File: src/rtl/qsn_merge_len17.sv
// rtl/qsn_merge_len17.sv - merges 17-lane QSN left/right shifter outputs into a credit-flow-controlled output FIFO
// Optional range check on the shift factor is built when QSN_MERGE_SHIFT_CHK_EN is defined.
module qsn_merge_len17 #(
    parameter int PC      = 17,
    parameter int SHIFT_W = 5,
    parameter int LAT_LR  = 1,
    parameter int DEPTH   = 3
) (
    input  logic               sys_clk,
    input  logic               rst,
    input  logic               in_valid,
    output logic               in_ready,
    input  logic [SHIFT_W-1:0] shift_factor,
    input  logic [PC-2:0]      left_in,
    input  logic [PC-1:0]      right_in,
    output logic [PC-1:0]      out_data,
    output logic               out_valid,
    input  logic               out_ready,
    output logic               shift_err
);

    localparam int CNT_W = $clog2(DEPTH + 1);
    localparam int PTR_W = (DEPTH > 1) ? $clog2(DEPTH) : 1;

    logic               accept;
    logic [SHIFT_W-1:0] s_acc;
    logic               dl_v [LAT_LR];
    logic [SHIFT_W-1:0] dl_s [LAT_LR];
    logic [PC-1:0]      mem  [DEPTH];
    logic [PTR_W-1:0]   wr_ptr;
    logic [PTR_W-1:0]   rd_ptr;
    logic [CNT_W-1:0]   count;
    logic [PC-1:0]      merged;
    logic               push;
    logic               pop;
    int                 thr;
    int                 cnt_n;
    int                 infl_n;

    assign accept    = in_valid && in_ready;
    assign out_valid = (count != '0);
    assign out_data  = out_valid ? mem[rd_ptr] : '0;
    assign push      = dl_v[LAT_LR-1];
    assign pop       = out_valid && out_ready;

`ifdef QSN_MERGE_SHIFT_CHK_EN
    logic s_illegal;
    assign s_illegal = (int'(shift_factor) >= PC);
    assign s_acc     = s_illegal ? '0 : shift_factor;
`else
    assign s_acc     = shift_factor;
`endif

    function automatic logic [PTR_W-1:0] ptr_inc(input logic [PTR_W-1:0] p);
        return (p == PTR_W'(DEPTH - 1)) ? '0 : p + 1'b1;
    endfunction

    // Lanes at or above PC-s wrap around and come from the right shifter; the top lane always does.
    always_comb begin
        thr    = (int'(dl_s[LAT_LR-1]) >= PC) ? 0 : PC - int'(dl_s[LAT_LR-1]);
        merged = '0;
        for (int i = 0; i < PC - 1; i++) begin
            merged[i] = (i >= thr) ? right_in[i] : left_in[i];
        end
        merged[PC-1] = right_in[PC-1];
    end

    // Credits count the beats that will be in the FIFO or the shifters after this edge.
    always_comb begin
        infl_n = accept ? 1 : 0;
        for (int k = 0; k < LAT_LR - 1; k++) begin
            infl_n = infl_n + (dl_v[k] ? 1 : 0);
        end
        cnt_n = int'(count) + (push ? 1 : 0) - (pop ? 1 : 0);
    end

    always_ff @(posedge sys_clk) begin
        if (rst) begin
            for (int k = 0; k < LAT_LR; k++) begin
                dl_v[k] <= 1'b0;
            end
            wr_ptr   <= '0;
            rd_ptr   <= '0;
            count    <= '0;
            in_ready <= 1'b1;
        end else begin
            dl_v[0] <= accept;
            for (int k = 1; k < LAT_LR; k++) begin
                dl_v[k] <= dl_v[k-1];
            end
            if (push) begin
                wr_ptr <= ptr_inc(wr_ptr);
            end
            if (pop) begin
                rd_ptr <= ptr_inc(rd_ptr);
            end
            count    <= CNT_W'(cnt_n);
            in_ready <= (cnt_n + infl_n) < DEPTH;
        end
    end

    always_ff @(posedge sys_clk) begin
        dl_s[0] <= s_acc;
        for (int k = 1; k < LAT_LR; k++) begin
            dl_s[k] <= dl_s[k-1];
        end
        if (push && !rst) begin
            mem[wr_ptr] <= merged;
        end
    end

`ifdef QSN_MERGE_SHIFT_CHK_EN
    always_ff @(posedge sys_clk) begin
        if (rst) begin
            shift_err <= 1'b0;
        end else if (accept && s_illegal) begin
            shift_err <= 1'b1;
        end
    end
`else
    assign shift_err = 1'b0;
`endif

endmodule

File: config.mk
export PLATFORM = ihp-sg13g2
export DESIGN_NAME = qsn_merge_len17
export DESIGN_NICKNAME = d
export VERILOG_FILES = /design/src/rtl/qsn_merge_len17.sv
export SDC_FILE = /design/constraint.sdc
export NUM_CORES = 1
export LEC_CHECK = 0
export BUFFER_PORTS_ARGS = -buffer_cell sg13g2_buf_4
export CORE_MARGIN = 22
export CORE_UTILIZATION = 41
export DETAILED_ROUTE_END_ITERATION = 8
export HOLD_SLACK_MARGIN = 0.02
export MAX_ROUTING_LAYER = Metal4
export SLEW_MARGIN = 20
export SYNTH_ARGS = -nofsm -noshare
export SYNTH_HDL_FRONTEND = slang
export SYNTH_SLANG_ARGS = --single-unit
File: constraint.sdc
create_clock -name sys_clk -period 2.7 [get_ports sys_clk]
set_input_delay 0.27 -clock sys_clk [delete_from_list [all_inputs] [get_ports sys_clk]]
set_output_delay 0.27 -clock sys_clk [all_outputs]
set_load 0.02 [all_outputs]
==> report_table.html, run 1 <==
<table>
<tr><th>Metric</th><th>Value</th></tr>
<tr><th colspan="2">Setup path</th></tr>
<tr><td>Critical path endpoint category</td><td>output port</td></tr>
<tr><td>Worst path top cell family by delay</td><td>buffers and inverters</td></tr>
<tr><td>Type of element launching the critical path</td><td>register</td></tr>
<tr><td>Buf+Inv Stages, Crit Path</td><td>2</td></tr>
<tr><td>Required time of the critical path</td><td>2.43 ns</td></tr>
<tr><td>Largest fanout on the critical path</td><td>8</td></tr>
<tr><td>Kind of critical path</td><td>reg -&gt; out</td></tr>
<tr><td>CP peak stage delay</td><td>0.26 ns</td></tr>
<tr><td>Highest-delay cell along the critical path</td><td>buf_1</td></tr>
<tr><td>WP data arrival</td><td>1.34 ns</td></tr>
<tr><td>Critical-path cell list</td><td>buf_1, mux2_1, o21ai_1, nor2_1, buf_4</td></tr>
<tr><th colspan="2">Timing</th></tr>
<tr><td>Count of pins over their slew limit</td><td>0</td></tr>
<tr><td>Final worst clock skew</td><td>0.00834 ns</td></tr>
<tr><td>Number of failing hold endpoints at the final stage</td><td>0</td></tr>
<tr><td>Part of the cycle the worst path needs</td><td>59.5%</td></tr>
<tr><td>Slew at the pin closest to its max-slew limit</td><td>0.285 ns</td></tr>
<tr><td>Max-fanout violation count</td><td>1</td></tr>
<tr><td>Final sum of negative setup slack</td><td>0 ns</td></tr>
<tr><td>Unrepaired setup endpoints after global routing</td><td>no</td></tr>
<tr><td>Final count of negative-setup-slack endpoints</td><td>0</td></tr>
<tr><td>Final critical path time including I/O delays and setup</td><td>1.61 ns</td></tr>
<tr><td>Worst-case headroom to the max-slew limit</td><td>88.6%</td></tr>
<tr><td>Slack of the critical path</td><td>1.09 ns</td></tr>
<tr><td>Peak clock frequency supported by timing</td><td>623 MHz</td></tr>
<tr><th colspan="2">Cells and area</th></tr>
<tr><td>Share of final-layout standard cells stronger than drive strength 1</td><td>20.5%</td></tr>
<tr><td>Count of nets after finishing</td><td>483</td></tr>
<tr><td>Finished Core Util</td><td>53.0%</td></tr>
<tr><td>Diode insertion count for antenna repair</td><td>0</td></tr>
<tr><td>Most used cells in the layout excluding fill and tap cells</td><td>mux2_1 (74), dfrbpq_1 (66), tiehi (66)</td></tr>
<tr><td>Area added between synthesis and finish</td><td>27.1%</td></tr>
<tr><td>Most common cell after layout, fill and taps aside</td><td>mux2_1</td></tr>
<tr><td>Number of filler instances in the final layout</td><td>825</td></tr>
<tr><th colspan="2">CTS</th></tr>
<tr><td>CTS clock-pin slew for the worst setup and hold paths</td><td>0.03 ns</td></tr>
<tr><td>CTS sink cnt</td><td>66</td></tr>
<tr><td>Clock root buffer</td><td>buf_4</td></tr>
<tr><td>Clk Latency, worst-skew pair</td><td>0.33 ns</td></tr>
<tr><td>CTS buffer count</td><td>17</td></tr>
<tr><td>CTS tree</td><td>built</td></tr>
<tr><td>Number of levels in the clock H-tree</td><td>4</td></tr>
<tr><td>Maximum count of clock buffers along a single path</td><td>2</td></tr>
<tr><td>Number of setup buffers added after CTS</td><td>0</td></tr>
<tr><th colspan="2">Yosys</th></tr>
<tr><td>Gate Count Post-Synth</td><td>291</td></tr>
<tr><td>Synthesized flop and latch total</td><td>66</td></tr>
<tr><td>YS warnings</td><td>1</td></tr>
<tr><td>Most area-hungry cell type in the Yosys netlist</td><td>dfrbpq_1</td></tr>
<tr><td>Largest cells by area after synthesis</td><td>dfrbpq_1 (52%), mux2_1 (22%), o21ai_1 (4.1%)</td></tr>
<tr><td>Part of the Yosys area used for sequential elements</td><td>52.4%</td></tr>
<tr><td>Fraction of post-synthesis cell area in the top cell type by area</td><td>52.4%</td></tr>
<tr><td>Mean instance size in the synthesized netlist</td><td>21.2 um^2</td></tr>
<tr><td>Cell area after synthesis</td><td>6170 um^2</td></tr>
<tr><td>Number of library cell types mapped by synthesis</td><td>28</td></tr>
<tr><th colspan="2">Power</th></tr>
<tr><td>Leak</td><td>484 nW</td></tr>
<tr><td>Areal power density over the cells</td><td>340 nW/um^2</td></tr>
<tr><td>Largest vdd supply drop</td><td>2.19 mV</td></tr>
<tr><td>Total design power</td><td>2.67 mW</td></tr>
<tr><th colspan="2">Floorplanning</th></tr>
<tr><td>Starting utilization of the core area</td><td>41.7%</td></tr>
<tr><td>Chip height</td><td>167 um</td></tr>
<tr><td>Floorplan Core Area</td><td>14,800 um^2</td></tr>
<tr><td>Die width</td><td>167 um</td></tr>
<tr><td>Total number of tap cells</td><td>0</td></tr>
<tr><td>Number of placement rows</td><td>32</td></tr>
<tr><td>I/O pin count</td><td>62</td></tr>
<tr><td>Overall die area</td><td>27,800 um^2</td></tr>
<tr><th colspan="2">Detailed routing</th></tr>
<tr><td>Overall via count from detail_route</td><td>2,323</td></tr>
<tr><td>DRC violation total after the first TritonRoute iteration</td><td>98</td></tr>
<tr><td>First drt pass iteration count</td><td>4</td></tr>
<tr><td>Metal3 layer wire length in the routed design</td><td>4660 um</td></tr>
<tr><td>Vias per cell</td><td>5.13</td></tr>
<tr><td>Metal4 wire len</td><td>58 um</td></tr>
<tr><td>Wire length after detailed routing</td><td>11,000 um</td></tr>
<tr><td>Metal2 Wirelength</td><td>6290 um</td></tr>
<tr><td>Routed WL per cell</td><td>24.3 um</td></tr>
<tr><td>Number of design rule violations left after detail routing</td><td>0</td></tr>
<tr><td>Final antenna-violating net count</td><td>0</td></tr>
<tr><th colspan="2">Global routing</th></tr>
<tr><td>GRT Total Usage</td><td>7.84%</td></tr>
<tr><td>Total congestion overflow</td><td>0</td></tr>
<tr><td>Largest net degree at the start of global routing</td><td>17</td></tr>
<tr><td>Wire length of the first global-routing pass</td><td>17,400 um</td></tr>
<tr><td>Number of antenna violations at the first check in global routing</td><td>0</td></tr>
<tr><td>Via count of the first global-routing pass</td><td>2,577</td></tr>
<tr><th colspan="2">Status</th></tr>
<tr><td>Violations in the final reports</td><td>fanout limit</td></tr>
<tr><td>Status</td><td>complete, but fails checks</td></tr>
<tr><th colspan="2">Placed design</th></tr>
<tr><td>RD Place Congestion</td><td>0.625</td></tr>
<tr><td>Sum of net half-perimeters after detailed placement</td><td>8800 um</td></tr>
<tr><td>Input/output buffers</td><td>60</td></tr>
<tr><td>Setup Slack @ Placement</td><td>1.42 ns</td></tr>
<tr><th colspan="2">Worst hold path</th></tr>
<tr><td>Type of the worst min-delay path</td><td>in -&gt; reg</td></tr>
<tr><th colspan="2">Job</th></tr>
<tr><td>MaxCap Viol Count</td><td>0</td></tr>
</table>
per-stage QoR:
step                hold WS, ns  std cells  area (um^2)
finish                    0.134        453         7850
detailed placement        0.296        417         7300
global route              0.107        453         7850
CTS                      0.0200        449         7780
floorplan                 0.262        356         6640
global placement          0.275        417         7300
synth_stat cells:
library cell / number
mux2_1: 74
dfrbpq_1: 66
nor2_1: 29
o21ai_1: 28
nand2b_1: 18
a21oi_1: 12
nand2_1: 9
inv_1: 7
mux2_2: 7
buf_1: 6
buf_8: 6
buf_16: 3
nor2_2: 3
nor2b_1: 3
nor3_1: 3
nor3_2: 3
buf_4: 2
nand3_1: 2
a21o_1: 1
and2_1: 1
and3_1: 1
nand2_2: 1
nand2b_2: 1
nor2b_2: 1
nor4_1: 1
tiehi: 1
tielo: 1
xor2_1: 1
worst paths after layout:
path | depth (start not counted) | slack, ns | from | endpoint
min reg2reg | 2 | 0.31 | mem[0][1] | mem[0][1]
max reg2reg | 5 | 1.42 | dl_v[0] | mem[1][12]
min | 2 | 0.13 | right_in[16] | mem[1][16]
max | 5 | 1.09 | register | out_data[15]
final cells by class:
type	instances	area, um^2	area share [%]
timing repair buffer	83	1080	13.8
inverter	7	38.1	0.486
sequential	66	3230	41.2
clock buffer	17	392	5.00
multi-input combinational	199	2540	32.3
clock inverter	14	76.2	0.971
tie	67	486	6.20
kinds of logic after synthesis:
kind of cell,count (synthesis),share of synthesized area [%]
xor gates and xnor gates,1,0.235
other,2,0.235
AOI/OAI and AO/OA,41,6.08
buffers and inverters,24,6.29
muxes,81,24.0
DFF,66,52.4
and+or+nand+nor,76,10.8
state kept, by name (all words and copies together), names as in the netlist, named ones only:
signal    flops
mem          51
dl_s          5
count         2
rd_ptr        2
wr_ptr        2
dl_v          1
in_ready      1
timing repair:
item	CTS	global route
hold buffers	1	4
resized for setup	0	0
hold endpoints to repair	1	4
power by group:
group | switching, mW | internal [mW] | total, mW
combinational | 0.119 | 0.205 | 0.324
clock | 0.286 | 0.461 | 0.748
sequential | 0.0595 | 1.54 | 1.60
routing by layer:
layer	part of all wire, %	GRT usage (%)	vias up
Metal1	-	-	1295
Metal2	57	14.7	1012
Metal3	42	8.57	16
Metal5	0	-	-
Metal4	0.53	0	0
(Power assumes the default switching activity.)
==> inputs of run 2 (changes only) <==
- ABC_AREA: default -> 1
- clock period: 2.7 -> 1.5 ns (I/O delays scaled with it)
==> run 2 against run 1 <==
- the run still ends with fanout limit unresolved
- clock skew is 0.0046 ns lower
- via count up 25%
- synthesized cell count grew 36%
- final cell count rose by 26%
- hold slack lost 0.033 ns
- first-iteration DRC count grew 7.1%
- combinational power rose to 6.0 times the previous value
- utilization rose by 2.0 points
- worst setup slack got worse by 0.99 ns
- flip-flop and latch count unchanged
- die area fell by 0.63%
- critical path depth is 1 higher
==> report_table.html, run 2 <==
<table>
<tr><th>Metric</th><th>Value</th></tr>
<tr><th colspan="2">Status</th></tr>
<tr><td>Status</td><td>complete, but fails checks (unchanged)</td></tr>
<tr><td>Violations in the final reports</td><td>fanout limit (unchanged)</td></tr>
<tr><th colspan="2">Setup path</th></tr>
<tr><td>WP data arrival</td><td>1.25 ns (was 1.34 ns)</td></tr>
<tr><td>Required time of the critical path</td><td>1.35 ns (was 2.43 ns)</td></tr>
<tr><td>Start of the worst register-to-register path</td><td>dl_s[0][4] (was dl_v[0])</td></tr>
<tr><td>Type of element launching the critical path</td><td>register (unchanged)</td></tr>
<tr><td>Cell depth of the worst flop-to-flop path</td><td>7 (was 5)</td></tr>
<tr><td>Largest fanout on the critical path</td><td>8 (unchanged)</td></tr>
<tr><td>Kind of critical path</td><td>reg -&gt; out (unchanged)</td></tr>
<tr><td>Critical path endpoint category</td><td>output port (unchanged)</td></tr>
<tr><th colspan="2">Cells and area</th></tr>
<tr><td>Most used cells in the layout excluding fill and tap cells</td><td>tiehi (66), dfrbpq_1 (64), buf_4 (61) (was mux2_1 (74), dfrbpq_1 (66), tiehi (66))</td></tr>
<tr><td>Diode insertion count for antenna repair</td><td>0 (unchanged)</td></tr>
<tr><td>Number of filler instances in the final layout</td><td>848 (was 825)</td></tr>
<tr><td>Regs by FF count</td><td>mem x51, dl_s x5 (unchanged)</td></tr>
<tr><td>Area added between synthesis and finish</td><td>32.6% (was 27.1%)</td></tr>
<tr><td>Count of nets after finishing</td><td>599 (was 483)</td></tr>
<tr><td>Final std cell area, no fill</td><td>8110 um^2 (was 7850 um^2)</td></tr>
<tr><td>Top reg by flops</td><td>mem (unchanged)</td></tr>
<tr><td>Number of flip-flops in the largest register</td><td>51 (unchanged)</td></tr>
<tr><td>Share of final-layout standard cells stronger than drive strength 1</td><td>18.5% (was 20.5%)</td></tr>
<tr><td>Most common cell after layout, fill and taps aside</td><td>tiehi (was mux2_1)</td></tr>
<tr><td>Finished Core Util</td><td>55.0% (was 53.0%)</td></tr>
<tr><th colspan="2">Yosys</th></tr>
<tr><td>Mean instance size in the synthesized netlist</td><td>15.5 um^2 (was 21.2 um^2)</td></tr>
<tr><td>Cell area after synthesis</td><td>6120 um^2 (was 6170 um^2)</td></tr>
<tr><td>Xor-xnor portion of the synthesized cell area</td><td>0.949% (was 0.235%)</td></tr>
<tr><td>Part of the Yosys area used for sequential elements</td><td>52.8% (was 52.4%)</td></tr>
<tr><td>Number of library cell types mapped by synthesis</td><td>26 (was 28)</td></tr>
<tr><td>Largest family of logic cells by synthesized area</td><td>simple AND/OR/NAND/NOR gates (was multiplexers)</td></tr>
<tr><td>YS warnings</td><td>1 (unchanged)</td></tr>
<tr><td>Synthesized flop and latch total</td><td>66 (unchanged)</td></tr>
<tr><td>Fraction of post-synthesis cell area in the top cell type by area</td><td>52.8% (was 52.4%)</td></tr>
<tr><td>Most area-hungry cell type in the Yosys netlist</td><td>dfrbpq_1 (unchanged)</td></tr>
<tr><td>Compound-gate portion of the synthesized area</td><td>13.8% (was 6.08%)</td></tr>
<tr><td>Main flop type after synthesis</td><td>dfrbpq_1 (unchanged)</td></tr>
<tr><td>Largest cells by area after synthesis</td><td>dfrbpq_1 (53%), o21ai_1 (6.2%), a21oi_1 (5.9%) (was dfrbpq_1 (52%), mux2_1 (22%), o21ai_1 (4.1%))</td></tr>
<tr><td>Dominant cell by count in the synthesized netlist</td><td>dfrbpq_1 (was mux2_1)</td></tr>
<tr><td>Multiplexer share of the synthesized area</td><td>1.19% (was 24.0%)</td></tr>
<tr><td>Synth top cells by count</td><td>dfrbpq_1 (66), nor2_1 (48), o21ai_1 (42) (was mux2_1 (74), dfrbpq_1 (66), nor2_1 (29))</td></tr>
<tr><td>Gate Count Post-Synth</td><td>395 (was 291)</td></tr>
<tr><td>Basic-gate share of the synthesized area counting and, or, nand and nor cells</td><td>24.5% (was 10.8%)</td></tr>
<tr><th colspan="2">Power</th></tr>
<tr><td>Largest vdd supply drop</td><td>8.20 mV (was 2.19 mV)</td></tr>
<tr><td>Total design power</td><td>6.76 mW (was 2.67 mW)</td></tr>
<tr><td>Areal power density over the cells</td><td>833 nW/um^2 (was 340 nW/um^2)</td></tr>
<tr><td>Leak</td><td>460 nW (was 484 nW)</td></tr>
<tr><th colspan="2">Placed design</th></tr>
<tr><td>Input/output buffers</td><td>60 (unchanged)</td></tr>
<tr><td>RD Place Congestion</td><td>0.666 (was 0.625)</td></tr>
<tr><td>Area after DPL</td><td>7500 um^2 (was 7300 um^2)</td></tr>
<tr><td>Sum of net half-perimeters after detailed placement</td><td>9580 um (was 8800 um)</td></tr>
<tr><th colspan="2">Global routing</th></tr>
<tr><td>Largest net degree at the start of global routing</td><td>17 (unchanged)</td></tr>
<tr><td>Total congestion overflow</td><td>0 (unchanged)</td></tr>
<tr><td>Via count of the first global-routing pass</td><td>3,082 (was 2,577)</td></tr>
<tr><td>Wire length of the first global-routing pass</td><td>19,400 um (was 17,400 um)</td></tr>
<tr><td>GRT Total Usage</td><td>8.60% (was 7.84%)</td></tr>
<tr><td>Number of antenna violations at the first check in global routing</td><td>0 (unchanged)</td></tr>
<tr><th colspan="2">Timing</th></tr>
<tr><td>Peak clock frequency supported by timing</td><td>717 MHz</td></tr>
<tr><td>Part of the cycle the worst path needs</td><td>93.0%</td></tr>
<tr><td>Final critical path time including I/O delays and setup</td><td>1.40 ns</td></tr>
<tr><td>Max-fanout violation count</td><td>1 (unchanged)</td></tr>
<tr><td>Count of pins over their slew limit</td><td>0 (unchanged)</td></tr>
<tr><td>Worst-case headroom to the max-slew limit</td><td>90.9% (was 88.6%)</td></tr>
<tr><td>Final count of negative-setup-slack endpoints</td><td>0 (unchanged)</td></tr>
<tr><td>Number of failing hold endpoints at the final stage</td><td>0 (unchanged)</td></tr>
<tr><td>Final worst clock skew</td><td>0.00372 ns (was 0.00834 ns)</td></tr>
<tr><td>Slew at the pin closest to its max-slew limit</td><td>0.229 ns (was 0.285 ns)</td></tr>
<tr><th colspan="2">Detailed routing</th></tr>
<tr><td>DRC violation total after the first TritonRoute iteration</td><td>105 (was 98)</td></tr>
<tr><td>Overall via count from detail_route</td><td>2,898 (was 2,323)</td></tr>
<tr><td>Vias per cell</td><td>5.09 (was 5.13)</td></tr>
<tr><td>First drt pass iteration count</td><td>4 (unchanged)</td></tr>
<tr><td>Metal4 wire len</td><td>156 um (was 58 um)</td></tr>
<tr><td>Wire length after detailed routing</td><td>12,000 um (was 11,000 um)</td></tr>
<tr><td>Final antenna-violating net count</td><td>0 (unchanged)</td></tr>
<tr><td>Metal2 Wirelength</td><td>6700 um (was 6290 um)</td></tr>
<tr><td>Metal3 layer wire length in the routed design</td><td>5170 um (was 4660 um)</td></tr>
<tr><td>Number of design rule violations left after detail routing</td><td>0 (unchanged)</td></tr>
<tr><td>Routed WL per cell</td><td>21.1 um (was 24.3 um)</td></tr>
<tr><th colspan="2">Worst hold path</th></tr>
<tr><td>Hold Crit Start</td><td>left_in[12] (was right_in[16])</td></tr>
<tr><td>Type of the worst min-delay path</td><td>in -&gt; reg (unchanged)</td></tr>
<tr><td>Hold Crit Depth</td><td>5 (was 2)</td></tr>
<tr><th colspan="2">CTS</th></tr>
<tr><td>Clk Latency, worst-skew pair</td><td>0.33 ns (about the same)</td></tr>
<tr><td>Clock root buffer</td><td>buf_4 (unchanged)</td></tr>
<tr><td>CTS clock-pin slew for the worst setup and hold paths</td><td>0.03 ns (about the same)</td></tr>
<tr><td>Maximum count of clock buffers along a single path</td><td>2 (unchanged)</td></tr>
<tr><td>Number of levels in the clock H-tree</td><td>4 (unchanged)</td></tr>
<tr><td>CTS sink cnt</td><td>66 (unchanged)</td></tr>
<tr><td>CTS tree</td><td>built (unchanged)</td></tr>
<tr><td>CTS buffer count</td><td>17 (unchanged)</td></tr>
<tr><th colspan="2">Floorplanning</th></tr>
<tr><td>Number of placement rows</td><td>32 (unchanged)</td></tr>
<tr><td>Chip height</td><td>166 um (was 167 um)</td></tr>
<tr><td>Overall die area</td><td>27,600 um^2 (was 27,800 um^2)</td></tr>
<tr><td>Starting utilization of the core area</td><td>41.5% (was 41.7%)</td></tr>
<tr><td>Die width</td><td>166 um (was 167 um)</td></tr>
<tr><td>I/O pin count</td><td>62 (unchanged)</td></tr>
<tr><td>Total number of tap cells</td><td>0 (unchanged)</td></tr>
<tr><td>Floorplan Core Area</td><td>14,700 um^2 (was 14,800 um^2)</td></tr>
<tr><th colspan="2">Job</th></tr>
<tr><td>MaxCap Viol Count</td><td>0 (unchanged)</td></tr>
</table>
-- run 2: metrics by stage --
step	hold WS (ns)	instances	TNS, ns	setup slack [ns]
4_1_cts	0.0935	569	0	0.0131
6_report	0.101	569	0	0.105
3_5_place_dp	0.242	530	0	0.205
5_1_grt	0.0839	569	-0.00886	-0.00886
2_1_floorplan	0.182	460	0	0.518
3_3_place_gp	0.242	530	0	0.232
-- run 2: metal layers --
layer   part of all wire, %  GRT usage, %
Metal2                   56          16.0
Metal3                   43          9.52
Metal4                  1.3             0
Metal5                    0             -
-- run 2: timing repair --
item	4_1_cts	5_1_grt
resized for setup	0	5
setup buffers	0	0
hold buffers	8	0
hold endpoints to repair	12	0
endpoints found under the setup margin	0	12
-- run 2: kinds of logic after synthesis --
| kind of cell | count (synthesis) |
|---|---|
| AOI/OAI and AO/OA | 89 |
| other | 2 |
| buffers and inverters | 55 |
| DFF | 66 |
| and+or+nand+nor | 175 |
| xor gates and xnor gates | 4 |
| muxes | 4 |
-- run 2: report_power, final --
part	switching [mW]	internal [mW]
combinational	0.980	0.973
clock	0.524	0.831
sequential	0.230	3.22
total	1.73	5.02
-- run 2: area by class of cell --
type                       count  area, um^2  area share [%]
clock buffer                  17         392            4.83
clock inverter                14        76.2           0.939
inverter                      36         205            2.53
multi-input combinational    272        2480            30.6
sequential                    66        3240            39.9
tie                           67         486            5.99
timing repair buffer          97        1240            15.3
-- run 2: path summary, 6_finish.rpt --
kind / endpoint / slack (ns)
worst max-delay path: out_data[2] / 0.10
worst min-delay path: mem[1][12] / 0.10
worst max register to register: mem[1][2] / 0.21
worst min register to register: dl_v[0] / 0.29
-- run 2: worst max-delay path, stage by stage (launching register included) --
cell	delay [ns]
dfrbpq_2	0.24
buf_8	0.11
buf_2	0.12
o21ai_1	0.08
nor2b_1	0.08
nor3_1	0.13
buf_4	0.15
==> inputs of run 3 (changes only) <==
- ABC_AREA: 1 -> default
- CORE_UTILIZATION: 41 -> 50
- CTS_BUF_LIST: default -> sg13g2_buf_8
- PLACE_DENSITY: default -> 0.74
==> run 3 against run 2 <==
- the run still ends with fanout limit unresolved
- register-to-register slack gained 0.09 ns
- worst setup slack gained 0.032 ns
- clock power is essentially flat
- maximum frequency grew 2.3%
- critical path type unchanged
==> report_table.html, run 3 (synthesized netlist as in run 1, its figures left out) <==
<table>
<tr><th>Metric</th><th>Value</th></tr>
<tr><th colspan="2">Detailed routing</th></tr>
<tr><td>First drt pass iteration count</td><td>5 (was 4)</td></tr>
<tr><td>Vias per cell</td><td>5.15 (was 5.09)</td></tr>
<tr><td>Routed WL per cell</td><td>24.9 um (was 21.1 um)</td></tr>
<tr><td>Wire length after detailed routing</td><td>11,300 um (was 12,000 um)</td></tr>
<tr><td>Overall via count from detail_route</td><td>2,344 (was 2,898)</td></tr>
<tr><td>DRC violation total after the first TritonRoute iteration</td><td>105 (unchanged)</td></tr>
<tr><td>Number of design rule violations left after detail routing</td><td>0 (unchanged)</td></tr>
<tr><td>Final antenna-violating net count</td><td>0 (unchanged)</td></tr>
<tr><th colspan="2">Power</th></tr>
<tr><td>Areal power density over the cells</td><td>612 nW/um^2 (was 833 nW/um^2)</td></tr>
<tr><td>Switching Share</td><td>17.3% (was 25.6%)</td></tr>
<tr><td>Internal cell power</td><td>3.99 mW (was 5.02 mW)</td></tr>
<tr><td>Leak</td><td>324 nW (was 460 nW)</td></tr>
<tr><td>Proportion of power drawn by the clock network</td><td>28.1% (was 20.1%)</td></tr>
<tr><td>Power share of the sequential group</td><td>59.8% (was 51.1%)</td></tr>
<tr><td>Logic pwr share</td><td>12.1% (was 28.9%)</td></tr>
<tr><td>Largest vdd supply drop</td><td>5.78 mV (was 8.20 mV)</td></tr>
<tr><td>Net Sw Power</td><td>836 uW (was 1.73 mW)</td></tr>
<tr><th colspan="2">Setup path</th></tr>
<tr><td>Cell depth of the worst flop-to-flop path</td><td>5 (was 7)</td></tr>
<tr><td>CP peak stage delay</td><td>0.33 ns (was 0.24 ns)</td></tr>
<tr><td>Largest fanout on the critical path</td><td>8 (unchanged)</td></tr>
<tr><td>Kind of critical path</td><td>reg -&gt; out (unchanged)</td></tr>
<tr><td>Worst reg-to-reg setup slack</td><td>0.30 ns (was 0.21 ns)</td></tr>
<tr><td>Start of the worst register-to-register path</td><td>dl_s[0][2] (was dl_s[0][4])</td></tr>
<tr><td>Highest-delay cell along the critical path</td><td>dfrbpq_1 (was dfrbpq_2)</td></tr>
<tr><td>Critical register-to-register path endpoint</td><td>mem[2][2] (was mem[1][2])</td></tr>
<tr><td>Critical-path cell list</td><td>buf_2, mux2_1, o21ai_1, nor2_1, buf_4 (was buf_8, buf_2, o21ai_1, nor2b_1, nor3_1, buf_4)</td></tr>
<tr><td>Type of element launching the critical path</td><td>register (unchanged)</td></tr>
<tr><td>WP data arrival</td><td>1.21 ns (was 1.25 ns)</td></tr>
<tr><td>Required time of the critical path</td><td>1.35 ns (about the same)</td></tr>
<tr><td>Critical path endpoint category</td><td>output port (unchanged)</td></tr>
<tr><th colspan="2">Worst hold path</th></tr>
<tr><td>Hold Crit Start</td><td>in_valid (was left_in[12])</td></tr>
<tr><td>Type of the worst min-delay path</td><td>in -&gt; reg (unchanged)</td></tr>
<tr><td>Worst Hold Path EP</td><td>dl_v[0] (was mem[1][12])</td></tr>
<tr><td>Hold Crit Depth</td><td>3 (was 5)</td></tr>
<tr><th colspan="2">CTS</th></tr>
<tr><td>Number of setup buffers added after CTS</td><td>0 (unchanged)</td></tr>
<tr><td>CTS sink cnt</td><td>66 (unchanged)</td></tr>
<tr><td>Maximum count of clock buffers along a single path</td><td>2 (unchanged)</td></tr>
<tr><td>CTS buffer count</td><td>17 (unchanged)</td></tr>
<tr><td>CTS tree</td><td>built (unchanged)</td></tr>
<tr><td>Number of levels in the clock H-tree</td><td>4 (unchanged)</td></tr>
<tr><td>Clock root buffer</td><td>buf_8 (was buf_4)</td></tr>
<tr><td>CTS clock-pin slew for the worst setup and hold paths</td><td>0.03 ns (about the same)</td></tr>
<tr><td>Clk Latency, worst-skew pair</td><td>0.23 ns (was 0.33 ns)</td></tr>
<tr><th colspan="2">Floorplanning</th></tr>
<tr><td>Overall die area</td><td>24,100 um^2 (was 27,600 um^2)</td></tr>
<tr><td>Total number of tap cells</td><td>0 (unchanged)</td></tr>
<tr><td>Starting utilization of the core area</td><td>50.8% (was 41.5%)</td></tr>
<tr><td>Chip height</td><td>155 um (was 166 um)</td></tr>
<tr><td>Number of placement rows</td><td>29 (was 32)</td></tr>
<tr><td>Die width</td><td>155 um (was 166 um)</td></tr>
<tr><td>Floorplan Core Area</td><td>12,200 um^2 (was 14,700 um^2)</td></tr>
<tr><td>I/O pin count</td><td>62 (unchanged)</td></tr>
<tr><th colspan="2">Global routing</th></tr>
<tr><td>Via count of the first global-routing pass</td><td>2,616 (was 3,082)</td></tr>
<tr><td>Wire length of the first global-routing pass</td><td>18,000 um (was 19,400 um)</td></tr>
<tr><td>Total congestion overflow</td><td>0 (unchanged)</td></tr>
<tr><td>Largest net degree at the start of global routing</td><td>17 (unchanged)</td></tr>
<tr><td>Number of antenna violations at the first check in global routing</td><td>0 (unchanged)</td></tr>
<tr><td>GRT Total Usage</td><td>9.62% (was 8.60%)</td></tr>
<tr><th colspan="2">Cells and area</th></tr>
<tr><td>Area added between synthesis and finish</td><td>27.9% (was 32.6%)</td></tr>
<tr><td>Share of final-layout standard cells stronger than drive strength 1</td><td>21.5% (was 18.5%)</td></tr>
<tr><td>Regs by FF count</td><td>mem x51, dl_s x5 (unchanged)</td></tr>
<tr><td>Most common cell after layout, fill and taps aside</td><td>mux2_1 (was tiehi)</td></tr>
<tr><td>Top reg by flops</td><td>mem (unchanged)</td></tr>
<tr><td>Count of nets after finishing</td><td>485 (was 599)</td></tr>
<tr><td>Most used cells in the layout excluding fill and tap cells</td><td>mux2_1 (74), dfrbpq_1 (66), tiehi (66) (was tiehi (66), dfrbpq_1 (64), buf_4 (61))</td></tr>
<tr><td>Diode insertion count for antenna repair</td><td>0 (unchanged)</td></tr>
<tr><td>Number of flip-flops in the largest register</td><td>51 (unchanged)</td></tr>
<tr><th colspan="2">Timing</th></tr>
<tr><td>Number of failing hold endpoints at the final stage</td><td>0 (unchanged)</td></tr>
<tr><td>Max-fanout violation count</td><td>1 (unchanged)</td></tr>
<tr><td>Worst-case headroom to the max-slew limit</td><td>89.2% (was 90.9%)</td></tr>
<tr><td>Final worst clock skew</td><td>0.00536 ns (was 0.00372 ns)</td></tr>
<tr><td>Unrepaired setup endpoints after global routing</td><td>no</td></tr>
<tr><td>Final count of negative-setup-slack endpoints</td><td>0 (unchanged)</td></tr>
<tr><td>Slew at the pin closest to its max-slew limit</td><td>0.271 ns (was 0.229 ns)</td></tr>
<tr><td>Final critical path time including I/O delays and setup</td><td>1.36 ns (was 1.40 ns)</td></tr>
<tr><td>Slack of the critical path</td><td>0.137 ns (was 0.105 ns)</td></tr>
<tr><td>Part of the cycle the worst path needs</td><td>90.9% (was 93.0%)</td></tr>
<tr><td>Final sum of negative setup slack</td><td>0 ns (unchanged)</td></tr>
<tr><td>Count of pins over their slew limit</td><td>0 (unchanged)</td></tr>
<tr><td>Peak clock frequency supported by timing</td><td>733 MHz (was 717 MHz)</td></tr>
<tr><th colspan="2">Status</th></tr>
<tr><td>Violations in the final reports</td><td>fanout limit (unchanged)</td></tr>
<tr><td>Status</td><td>complete, but fails checks (unchanged)</td></tr>
<tr><th colspan="2">Placed design</th></tr>
<tr><td>Sum of net half-perimeters after detailed placement</td><td>9010 um (was 9580 um)</td></tr>
<tr><td>Input/output buffers</td><td>60 (unchanged)</td></tr>
<tr><td>Setup Slack @ Placement</td><td>0.332 ns (was 0.205 ns)</td></tr>
<tr><td>RD Place Congestion</td><td>0.637 (was 0.666)</td></tr>
<tr><th colspan="2">Job</th></tr>
<tr><td>MaxCap Viol Count</td><td>0 (unchanged)</td></tr>
</table>
[run 3: changes by cell type in the layout (fill, tap and decap cells not counted), moves of 7 or more]
cell,before,now
nor2_1,48,29
nor2b_1,26,3
o21ai_1,42,28
nand2_1,25,9
a21oi_1,40,12
nand3_1,19,2
buf_1,23,15
nand2b_1,28,18
nor3_1,14,3
mux2_2,0,7
mux2_1,4,74
inv_1,47,21
[run 3: how the worst max path moves through the flow]
stage                     from          end  slack (ns)  depth (start not counted)
finish                register  out_data[7]        0.14                          5
global route          register  out_data[7]        0.03                          5
CTS                   register  out_data[7]        0.11                          5
detailed placement  dl_s[0][2]    mem[2][2]        0.33                          5
global placement    dl_s[0][2]    mem[2][2]        0.34                          5
floorplan           dl_s[0][2]    mem[2][2]        0.60                          5
[run 3: critical path: cells and delay by family (launching register included)]
family | cells | cell delay (ns)
compound gates | 1 | 0.09
buf+inv | 2 | 0.31
simple gates | 1 | 0.07
mux | 1 | 0.19
flops | 1 | 0.33
[run 3: cell type report]
| cell class | count | area, um^2 |
|---|---|---|
| clock buffer | 17 | 401 |
| tie | 67 | 486 |
| fill | 581 | 4260 |
| clock inverter | 14 | 76.2 |
| sequential | 66 | 3230 |
| inverter | 7 | 38.1 |
| timing repair buffer | 85 | 1120 |
| multi-input combinational | 199 | 2540 |
[run 3: power by group through the flow]
stage | clock network [mW] | registers, mW | logic [mW]
after CTS | 1.38 | 2.89 | 0.586
after detailed placement | 0 | 2.91 | 0.573
after global placement | 0 | 2.90 | 0.561
final | 1.36 | 2.89 | 0.582
after global routing | 1.46 | 2.91 | 0.637
after floorplan | 0 | 2.86 | 0.433
[run 3: stage by stage]
step / cells / power, mW / instance area, um^2 / utilization (%) / hold slack (ns)
final: 455 / 4.83 / 7890 / 64.9 / 0.118
after CTS: 455 / 4.86 / 7890 / 64.9 / 0.106
after detailed placement: 419 / 3.48 / 7330 / 60.3 / 0.243
after floorplan: 356 / 3.29 / 6640 / - / 0.182
after global routing: 455 / 5.01 / 7890 / 64.9 / 0.108
after global placement: 419 / 3.46 / 7330 / 60.3 / 0.243
[run 3: routing by layer]
layer   up-vias  global-route usage (%)  wire length, um
Metal4        0                       0              189
Metal1     1305                       -                -
Metal2     1014                    18.4             6570
Metal5        -                       -                0
Metal3       25                    10.2             4560
[run 3: what timing repair did]
action,in CTS,in global routing
resized for setup,0,0
endpoints found under the hold margin,5,0
hold buffers,5,0
